$ cat config.mk
export PLATFORM = ihp-sg13g2
export DESIGN_NAME = mux8_rr_arbiter
export DESIGN_NICKNAME = d
export VERILOG_FILES = /design/src/rtl/mux8_rr_arbiter.sv
export SDC_FILE = /design/constraint.sdc
export NUM_CORES = 1
export LEC_CHECK = 0
export BUFFER_PORTS_ARGS = -buffer_cell sg13g2_buf_2
export CAP_MARGIN = 20
export CORE_ASPECT_RATIO = 1.4
export CORE_MARGIN = 20
export CORE_UTILIZATION = 43
export DETAILED_ROUTE_END_ITERATION = 12
export PLACE_DENSITY = 0.66
export SKIP_LAST_GASP = 1
export SLEW_MARGIN = 20
export SYNTH_ARGS = -nofsm -noshare
export SYNTH_HDL_FRONTEND = slang
export SYNTH_SLANG_ARGS = --single-unit
$ cat constraint.sdc
create_clock -name clk -period 1.8 [get_ports clk]
set_input_delay 0.18 -clock clk [delete_from_list [all_inputs] [get_ports clk]]
set_output_delay 0.18 -clock clk [all_outputs]
set_load 0.05 [all_outputs]
$ cat src/rtl/mux8_rr_arbiter.sv
// Round-robin arbiter for an 8:1 mux. It holds each grant until the requester
// releases it, with an optional fairness timeout, and drives the mux selects.
module mux8_rr_arbiter #(
  parameter int MAX_HOLD = 16  // 0 disables preemption; otherwise 1..255
) (
  input  logic       clk,
  input  logic       rst_n,
  input  logic [7:0] req,
  input  logic       en,
  output logic [7:0] gnt,
  output logic [2:0] sel,
  output logic       gnt_valid
);

  typedef enum logic {
    IDLE,
    GRANT
  } state_t;

  localparam logic [7:0] HOLD_LIM = 8'(MAX_HOLD);

  state_t     state, state_n;
  logic [7:0] gnt_n;
  logic [2:0] sel_n;
  logic [2:0] ptr, ptr_n;
  logic [7:0] hcnt, hcnt_n;
  logic [7:0] others;
  logic       timeout;

  // First requester at or after base, wrapping modulo 8. The loop runs downward
  // so the nearest index to base is the last one written.
  function automatic logic [2:0] rr_pick(input logic [7:0] r, input logic [2:0] base);
    logic [2:0] idx;
    logic [2:0] win;
    win = base;
    for (int k = 7; k >= 0; k--) begin
      idx = base + 3'(k);
      if (r[idx]) win = idx;
    end
    return win;
  endfunction

  // In GRANT, sel always holds the current owner's index.
  assign others  = req & ~(8'd1 << sel);
  assign timeout = (MAX_HOLD != 0) && (hcnt == HOLD_LIM) && en && (|others);

  // NOTE: every output of this block gets a default first, so no path leaves a
  // signal unassigned and no latch is inferred.
  always_comb begin
    state_n = state;
    gnt_n   = gnt;
    sel_n   = sel;
    ptr_n   = ptr;
    hcnt_n  = hcnt;
    case (state)
      IDLE: begin
        if (en && (|req)) begin
          sel_n   = rr_pick(req, ptr);
          gnt_n   = 8'd1 << sel_n;
          hcnt_n  = 8'd1;
          state_n = GRANT;
        end else begin
          gnt_n = '0;
        end
      end
      GRANT: begin
        if (!req[sel]) begin
          // The pointer moves past the releasing owner before the search.
          ptr_n = sel + 3'd1;
          if (en && (|req)) begin
            sel_n  = rr_pick(req, sel + 3'd1);
            gnt_n  = 8'd1 << sel_n;
            hcnt_n = 8'd1;
          end else begin
            gnt_n   = '0;
            state_n = IDLE;
          end
        end else if (timeout) begin
          ptr_n  = sel + 3'd1;
          sel_n  = rr_pick(others, sel + 3'd1);
          gnt_n  = 8'd1 << sel_n;
          hcnt_n = 8'd1;
        end else if ((MAX_HOLD != 0) && (hcnt != HOLD_LIM)) begin
          hcnt_n = hcnt + 8'd1;
        end
      end
    endcase
  end

  // NOTE: state registers use non-blocking assignments so every flop samples
  // the pre-edge values, independent of process evaluation order.
  always_ff @(posedge clk or negedge rst_n) begin
    if (!rst_n) begin
      state     <= IDLE;
      gnt       <= '0;
      sel       <= '0;
      gnt_valid <= 1'b0;
      ptr       <= '0;
      hcnt      <= '0;
    end else begin
      state     <= state_n;
      gnt       <= gnt_n;
      sel       <= sel_n;
      gnt_valid <= |gnt_n;
      ptr       <= ptr_n;
      hcnt      <= hcnt_n;
    end
  end

endmodule

==> impl_results.md, run 1 <==
* Total GRT Usage at 8.76%
* Violated checks: negative setup slack
* Worst Path Arrival at 2.04 ns
* GRT overflow at 0
* Worst Tran Pin Value at 0.244 ns
* CTS Buffer Depth at 2
* Hold Fails Final Rpt at 0
* Inserted Clock Buffers at 5
* Layout fillers at 830
* Min Tclk post-route at 2.03 ns
* Nets at 732
* TNS Setup at -1.72 ns
* First-pass GRT wire length at 27100 µm
* Core ar. at 14400 µm²
* Syn Std Cell Area at 6490 µm²
* Sequential area share after synthesis at 18.1%
* CTS tree: built
* CTS root buf: buf_8
* Grt peak-use layer: Metal2
* Largest net degree at the start of global routing at 9
* Metal2 WL at 9340 µm
* Chip Height at 185 µm
* Synthesized flop and latch total at 24
* Initial antenna violation count at 0
* Max-cap viol count at 0
* ANT cells at 0
* Post-synthesis compound-gate area fraction at 22.0%
* Final-report max-slew violation count at 0
* DR vias at 4753
* Yosys cell types at 35
* Most instantiated cells after synthesis: nor2_1, o21ai_1, nand2_1, a21oi_1
* Skew-Pair Late Insertion Delay at 0.14 ns
* ANT nets after route at 0
* RR Endpoint: gnt_valid
* Most frequent cell after synthesis: nor2_1
* Cell Rows at 37
* Hold buffers post-CTS at 0
* Metal3 WL at 6150 µm
* Grt Metal3 use at 11.0%
* CP endpoint kind: flop
* Die width at 144 µm
* Clock tree sinks at 24
* Largest cells by area after synthesis: dfrbpq_1, mux4_1, mux2_1, o21ai_1, nor2_1
* Vias in the first global route at 4316
* Worst slew margin at 90.3%
* Outcome: finished with violations
* Number of detailed-route iterations in the first pass at 4
* Post-Synthesis Cells at 496
* # DRC at 0
* I/O Pins at 23
* Peak Freq at 492 MHz
* Setup slack, reg-to-reg at -0.23 ns
* Metal4 Use GR at 0.536%
* Sequential cell area at 1180 µm²
* Largest family of logic cells by synthesized area: simple AND/OR/NAND/NOR gates
* Final Skew at 0.00306 ns
* H-tree depth at 2
* Synth Net Count at 507
* Vias per cell at 6.58
* Drt initial violations at 346
* Worst min path class: in -> async
* Metal2 Use GR at 25.1%
* Synth-to-Final Area Change at 33.1%
* Metal4 Routed Length at 1760 µm
* Mean post-synth cell area at 13.1 µm²
* CTS clk-pin slew, worst paths at 0.03 ns
* Avg WL per Cell at 23.9 µm
* Die area at 26700 µm²
* Worst setup SP type: flop
* Synth area leader: dfrbpq_1
* Crit-path max FO at 7
* Area of the multi-input gates at 4700 µm²
* PnR worst setup slack at -0.231 ns
* Max-fanout violation count at 0
* Final WL at 17200 µm
* Critical Path RT at 1.81 ns
* Top cell type's share of synthesized area at 18.1%
* Post-synthesis xor/xnor area fraction at 2.24%
* Ys Warns at 1
* Number of setup violations in the final report at 17
* Tapcell Cnt at 0
* Starting Density at 45.0%
* Simple-gate share of the synthesized area at 27.6%
* Mux contribution to synthesized area at 18.7%
* Worst reg-to-reg path cell count at 13
* Post-DP HPWL at 14000 µm
* Share of layout cells above drive strength 1 at 19.3%
* Setup repair after global routing missed its margin: true
* Critical path type: reg -> reg
* Fin crit share at 113%
* Port Buffer Count at 22
* Main flop type after synthesis: dfrbpq_1
* GP Congestion at 0.500
* FF-to-FF Start: sel[0]
## timing repair
item | 4_1_cts | 5_1_grt
pin swaps | 13 | 39
gates resized for setup | 19 | 47
endpoints found under the setup margin | 14 | 21
setup buffers | 23 | 16
endpoints found under the hold margin | 0 | 0
## worst max path at each step
stage	start	cells past startpoint	slack [ns]	endpoint
final	sel[0]	13	-0.23	gnt_valid
after global routing	sel[1]	12	-0.32	gnt_valid
after detailed placement	sel[1]	13	-0.19	gnt_valid
after CTS	sel[0]	12	-0.16	gnt_valid
after global placement	req[6]	13	-0.13	gnt_valid
after floorplan	sel[1]	13	-0.17	gnt_valid
## critical path, stage by stage (launching register included)
cell and delay (ns):
dfrbpq_2 0.28, buf_1 0.12, nand2_2 0.05, xnor2_1 0.13
mux2_1 0.21, a221oi_1 0.21, buf_2 0.15, and3_1 0.12
o21ai_1 0.11, buf_1 0.09, nand3_1 0.07, nand4_1 0.18
a21oi_2 0.09, nand4_1 0.09
## flip-flops by register name, summed over array words and instances (netlist names)
signal / cells
gnt: 8
hcnt: 8
ptr: 3
sel: 3
gnt_valid: 1
state: 1
## cell families (layout without fill, tap and decap cells)
family,after synthesis,after routing
multiplexers,47,47
AND/OR/NAND/NOR,203,203
AO/OA/AOI/OAI,137,137
buffers and inverters,75,301
flip-flops,24,24
XOR/XNOR,10,10
## through the flow
stage               util, %  cells  hold WS, ns  area [µm²]  setup WS [ns]
floorplan                 -    496        0.261        6560         -0.167
global placement       55.3    682        0.275        7980         -0.131
detailed placement     55.3    682        0.286        7980         -0.193
CTS                    57.9    713        0.246        8360         -0.164
global route           59.8    722        0.244        8640         -0.318
finish                 59.8    722        0.253        8640         -0.231
## layout by cell type, fill, tap and decap left out, types with 12 or more instances in the layout
cell type and count:
buf_8 24, dfrbpq_1 19, buf_2 67, a21oi_1 29
nor2_1 44, mux2_1 25, nand2_1 36, and2_1 20
o21ai_1 47, buf_1 178, nand3_1 13, a22oi_1 22
nor3_1 16, mux4_1 18, nor2b_1 12, inv_1 23
a221oi_1 18
## cell type report
cell class | instances | area share [%]
Multi-Input combinational cell | 397 | 54.4
Sequential cell | 24 | 13.7
Inverter | 27 | 1.83
Timing Repair Buffer | 266 | 28.5
Clock buffer | 8 | 1.62
## metal layers
| metal | up-vias | part of all wire (%) |
|---|---|---|
| Metal4 | 2 | 10 |
| Metal5 | - | 0.0058 |
| Metal3 | 287 | 36 |
| Metal1 | 2282 | - |
| Metal2 | 2182 | 54 |
Power of run 1 is not shown: default switching activity piles up to over one toggle a cycle in this logic, so the estimate is an artifact.
==> run 2, diff against run 1 <==
--- a/config.mk
+++ b/config.mk
@@ -10,5 +10,6 @@
 export CORE_ASPECT_RATIO = 1.4
-export CORE_MARGIN = 20
+export CORE_MARGIN = 18
 export CORE_UTILIZATION = 43
 export DETAILED_ROUTE_END_ITERATION = 12
+export GPL_ROUTABILITY_DRIVEN = 0
 export PLACE_DENSITY = 0.66
--- a/constraint.sdc
+++ b/constraint.sdc
@@ -3,2 +3,2 @@
 set_output_delay 0.18 -clock clk [all_outputs]
-set_load 0.05 [all_outputs]
+set_load 0.005 [all_outputs]
==> impl_results.md, run 2 (synthesized netlist as in run 1, its figures left out) <==
* Crit-path max FO at 4 (was 7)
* Commonest cells after routing, fill and taps aside: buf_1, buf_2, nor2_1 (was buf_1, buf_2, o21ai_1)
* GRT overflow at 0 (unchanged)
* Nets at 725 (was 732)
* Cell Rows at 38 (was 37)
* Avg WL per Cell at 24.1 µm (was 23.9 µm)
* Metal3 WL at 6100 µm (was 6150 µm)
* CTS root buf: buf_8 (unchanged)
* CP endpoint kind: flop (unchanged)
* Skew-Pair Late Insertion Delay at 0.15 ns (was 0.14 ns)
* Worst Path Arrival at 2.01 ns (was 2.04 ns)
* Initial antenna violation count at 0 (unchanged)
* Die width at 140 µm (was 144 µm)
* Core ar. at 14800 µm² (was 14400 µm²)
* Most common cell after layout, fill and taps aside: buf_1 (unchanged)
* I/O Pins at 23 (unchanged)
* Outcome: finished with violations (unchanged)
* Peak Freq at 502 MHz (was 492 MHz)
* Number of detailed-route iterations in the first pass at 5 (was 4)
* Port Buffer Count at 22 (unchanged)
* Worst setup SP type: flop (unchanged)
* Critical Path RT at 1.82 ns (was 1.81 ns)
* Worst reg-to-reg path cell count at 13 (unchanged)
* Max-cap viol count at 0 (unchanged)
* H-tree depth at 2 (unchanged)
* Largest net degree at the start of global routing at 9 (unchanged)
* Violated checks: negative setup slack (unchanged)
* Setup repair after global routing missed its margin: true (unchanged)
* Hold Fails Final Rpt at 0 (unchanged)
* Worst Tran Pin Value at 0.327 ns (was 0.244 ns)
* Chip Height at 181 µm (was 185 µm)
* Vias per cell at 6.50 (was 6.58)
* Inserted Clock Buffers at 5 (unchanged)
* # DRC at 0 (unchanged)
* ANT cells at 0 (unchanged)
* Final-report max-slew violation count at 0 (unchanged)
* Place WS at -0.214 ns (was -0.193 ns)
* CTS Buffer Depth at 2 (unchanged)
* Die area at 25400 µm² (was 26700 µm²)
* Worst min path class: in -> async (unchanged)
* Total GRT Usage at 9.13% (was 8.76%)
* CTS tree: built (unchanged)
* ANT nets after route at 0 (unchanged)
* Fin crit share at 111% (was 113%)
* Fin area at 8570 µm² (was 8640 µm²)
* Vias in the first global route at 4283 (was 4316)
* Clock tree sinks at 24 (unchanged)
* DR vias at 4650 (was 4753)
* Synth-to-Final Area Change at 32.0% (was 33.1%)
* TNS Setup at -1.07 ns (was -1.72 ns)
* Tapcell Cnt at 0 (unchanged)
* Worst hold slack at 0.286 ns (was 0.253 ns)
* Number of setup violations in the final report at 10 (was 17)
* Largest registers: gnt: 8 flops, hcnt: 8 flops (unchanged)
* Share of layout cells above drive strength 1 at 18.3% (was 19.3%)
* Critical path type: reg -> reg (unchanged)
* First-pass GRT wire length at 27100 µm (unchanged)
* Metal2 WL at 9190 µm (was 9340 µm)
* Post-DP HPWL at 13800 µm (was 14000 µm)
* Final WL at 17300 µm (was 17200 µm)
* Metal4 Routed Length at 1940 µm (was 1760 µm)
* Setup slack, reg-to-reg at -0.19 ns (was -0.23 ns)
* Drt initial violations at 466 (was 346)
* Final Skew at 0.00399 ns (was 0.00306 ns)
* CTS clk-pin slew, worst paths at 0.03 ns (about the same)
* Max-fanout violation count at 0 (unchanged)
* Starting Density at 43.8% (was 45.0%)
* Dpl cell area at 8010 µm² (was 7980 µm²)
* Min Tclk post-route at 1.99 ns (was 2.03 ns)
* Hold buffers post-CTS at 0 (unchanged)
* Worst slew margin at 87.0% (was 90.3%)
* PnR worst setup slack at -0.194 ns (was -0.231 ns)
-- run 2: cell types whose count changed in the layout (fill, tap and decap cells not counted), sizes merged --
cell | previous run | this run
buf | 274 | 267
-- run 2: layout make-up --
cell class              instances  area [µm²]
fillers                       861        6260
multi-input cells             397        4690
repair buffers                259        2390
flip-flops and latches         24        1180
inverters                      27         156
clock buffers                   8         140
-- run 2: worst max-delay path, cell delays in order (launching register included) --
cell      delay [ns]
dfrbpq_2        0.22
buf_8           0.09
mux2_1          0.18
mux2_1          0.14
mux2_1          0.13
a221oi_1        0.16
buf_2           0.13
nand3b_1        0.10
a221oi_1        0.14
buf_2           0.13
nand3b_1        0.09
nand4_1         0.17
a21oi_2         0.09
nand4_1         0.09
-- run 2: final timing paths --
| kind | from | to |
|---|---|---|
| hold / removal | rst_n | gnt[6] |
| setup reg to reg | sel[1] | gnt_valid |
| min in group clk | hcnt[7] | hcnt[7] |
| max in group asynchronous | rst_n | gnt[0] |
| setup / recovery | sel[1] | gnt_valid |
| hold reg to reg | hcnt[7] | hcnt[7] |
-- run 2: through the flow --
step	cells	utilization [%]
finish	715	57.8
global route	715	57.8
CTS	710	56.4
detailed placement	687	54.0
global placement	687	54.0
floorplan	496	-
-- run 2: per-layer routing --
metal	up-vias	GRT usage [%]	share of wire, %
Metal1	2274	-	-
Metal2	2065	26.4	53
Metal3	307	11.4	35
Metal4	4	0.599	11
Metal5	-	0	0.081
-- run 2: repair_timing --
action                                  CTS  global route
setup buffers                            15            10
hold endpoints to repair                  0             0
cloned                                    0             0
resized for setup                        22            41
endpoints found under the setup margin   17            18
pin swaps                                15            31
Power of run 2 is left out for the same reason.
==> run 3, diff against run 2 <==
- HOLD_SLACK_MARGIN: not set -> 0.05
- RECOVER_POWER: not set -> 25
==> impl_results.md, run 3 (synthesized netlist as in run 1, its figures left out) <==
* Worst reg-to-reg path cell count at 13 (unchanged)
* Dpl cell area at 8010 µm² (unchanged)
* Hold wc startpoint: hcnt[7]
* Synth-to-Final Area Change at 32.0% (about the same)
* ANT nets after route at 0 (unchanged)
* Worst Path Arrival at 2.01 ns (about the same)
* Worst Tran Pin Value at 0.327 ns (unchanged)
* Tapcell Cnt at 0 (unchanged)
* Die width at 140 µm (unchanged)
* Largest registers: gnt: 8 flops, hcnt: 8 flops (unchanged)
* Setup slack, reg-to-reg at -0.19 ns (about the same)
* Skew-Pair Late Insertion Delay at 0.15 ns (about the same)
* Hold Fails Final Rpt at 0 (unchanged)
* Peak Freq at 502 MHz (unchanged)
* Delay of the slowest critical-path stage at 0.22 ns (about the same)
* Worst hold endpoint: hcnt[7]
* Vias in the first global route at 4283 (unchanged)
* Max-fanout violation count at 0 (unchanged)
* Max-cap viol count at 0 (unchanged)
* Cell depth of the worst hold path at 1
* CP endpoint kind: flop (unchanged)
* DR vias at 4650 (unchanged)
* Fin area at 8570 µm² (about the same)
* Crit-path most repeated cell: mux2_1 (unchanged)
* Cell Rows at 38 (unchanged)
* Final Skew at 0.00399 ns (unchanged)
* Largest net degree at the start of global routing at 9 (unchanged)
* Chip Height at 181 µm (unchanged)
* Outcome: finished with violations (unchanged)
* Critical Path RT at 1.82 ns (about the same)
* Share of layout cells above drive strength 1 at 18.2% (was 18.3%)
* Nets at 725 (unchanged)
* Inserted Clock Buffers at 5 (unchanged)
* Metal2 WL at 9190 µm (unchanged)
* Avg WL per Cell at 24.1 µm (unchanged)
* Commonest cells after routing, fill and taps aside: buf_1, buf_2, nor2_1 (unchanged)
* Starting Density at 43.8% (unchanged)
* CTS root buf: buf_8 (unchanged)
* PnR worst setup slack at -0.194 ns (unchanged)
* Violated checks: negative setup slack (unchanged)
* # DRC at 0 (unchanged)
* CTS Buffer Depth at 2 (unchanged)
* Metal4 Routed Length at 1940 µm (unchanged)
* TNS Setup at -1.07 ns (unchanged)
* Min Tclk post-route at 1.99 ns (unchanged)
* I/O Pins at 23 (unchanged)
* Crit path max-delay family: multiplexers (unchanged)
* Vias per cell at 6.50 (unchanged)
* Worst min path class: reg -> reg (was in -> async)
* Most common cell after layout, fill and taps aside: buf_1 (unchanged)
* CP max-delay cell: dfrbpq_2 (unchanged)
* Critical path type: reg -> reg (unchanged)
* Number of setup violations in the final report at 10 (unchanged)
* Crit path buf inv count at 3 (unchanged)
* Initial antenna violation count at 0 (unchanged)
* Clock tree sinks at 24 (unchanged)
* GRT overflow at 0 (unchanged)
* CTS tree: built (unchanged)
* FF-to-FF Start: sel[1] (unchanged)
* Port Buffer Count at 22 (unchanged)
* RR Endpoint: gnt_valid (unchanged)
* Drt initial violations at 466 (unchanged)
* Total GRT Usage at 9.13% (unchanged)
* Final WL at 17300 µm (unchanged)
* Cells along the critical path: buf_8, mux2_1, mux2_1, mux2_1, a221oi_1, buf_2, nand3b_1, a221oi_1, buf_2, nand3b_1, nand4_1, a21oi_2, nand4_1 (unchanged)
* Final-report max-slew violation count at 0 (unchanged)
* Worst slew margin at 87.0% (unchanged)
* First-pass GRT wire length at 27100 µm (unchanged)
* Fin crit share at 111% (unchanged)
* Worst setup SP type: flop (unchanged)
* Die area at 25400 µm² (unchanged)
* Layout fillers at 862 (was 861)
* Fin util at 57.8% (about the same)
* ANT cells at 0 (unchanged)
* Number of detailed-route iterations in the first pass at 5 (unchanged)
* Setup repair after global routing missed its margin: true (unchanged)
* CTS clk-pin slew, worst paths at 0.03 ns (about the same)
* Crit-path max FO at 4 (unchanged)
* Core ar. at 14800 µm² (unchanged)
* Post-DP HPWL at 13800 µm (unchanged)
* Metal3 WL at 6110 µm (was 6100 µm)
* H-tree depth at 2 (unchanged)
## run 3: cell count changes in the layout (fill, tap and decap cells not counted)
cell and delta:
buf_1 +1, buf_2 -1
## run 3: per-layer routing
layer | vias up | part of all wire, % | global-route usage (%)
Metal1 | 2274 | - | -
Metal2 | 2065 | 53 | 26.4
Metal3 | 307 | 35 | 11.4
Metal4 | 4 | 11 | 0.599
Metal5 | - | 0.081 | 0
## run 3: layout make-up
| type | instances | area, µm² | area share, % |
|---|---|---|---|
| repair buffers | 259 | 2390 | 27.9 |
| inverters | 27 | 156 | 1.82 |
| clock buffers | 8 | 140 | 1.63 |
| multi-input cells | 397 | 4690 | 54.8 |
| flip-flops and latches | 24 | 1180 | 13.8 |
## run 3: timing repair
action / CTS / global route
pin swaps: 15 / 31
gates resized for setup: 22 / 41
endpoints found under the setup margin: 17 / 18
hold buffers: 0 / 0
setup buffers: 15 / 10
cloned: 0 / 0
## run 3: per-stage QoR
step                instances  hold WS [ns]  worst slack [ns]
global route              715         0.332            -0.345
finish                    715         0.316            -0.194
CTS                       710         0.287            -0.119
global placement          687         0.295            -0.177
floorplan                 496         0.261           -0.0641
detailed placement        687         0.308            -0.214
## run 3: worst max-delay path by stage
stage	depth (start not counted)	slack (ns)	endpoint	start
after floorplan	13	-0.06	gnt_valid	sel[1]
after global placement	12	-0.18	gnt_valid	sel[1]
after detailed placement	12	-0.21	gnt_valid	sel[1]
after CTS	12	-0.12	gnt_valid	sel[0]
after global routing	13	-0.34	gnt_valid	sel[1]
final	13	-0.19	gnt_valid	sel[1]
## run 3: worst reg2reg max path, delay by kind of cell (launching register included)
kind,cells,stage delay [ns]
flops,1,0.22
buf+inv,3,0.35
compound gates,3,0.39
simple gates,4,0.46
mux,3,0.45
Power of run 3 is left out for the same reason.
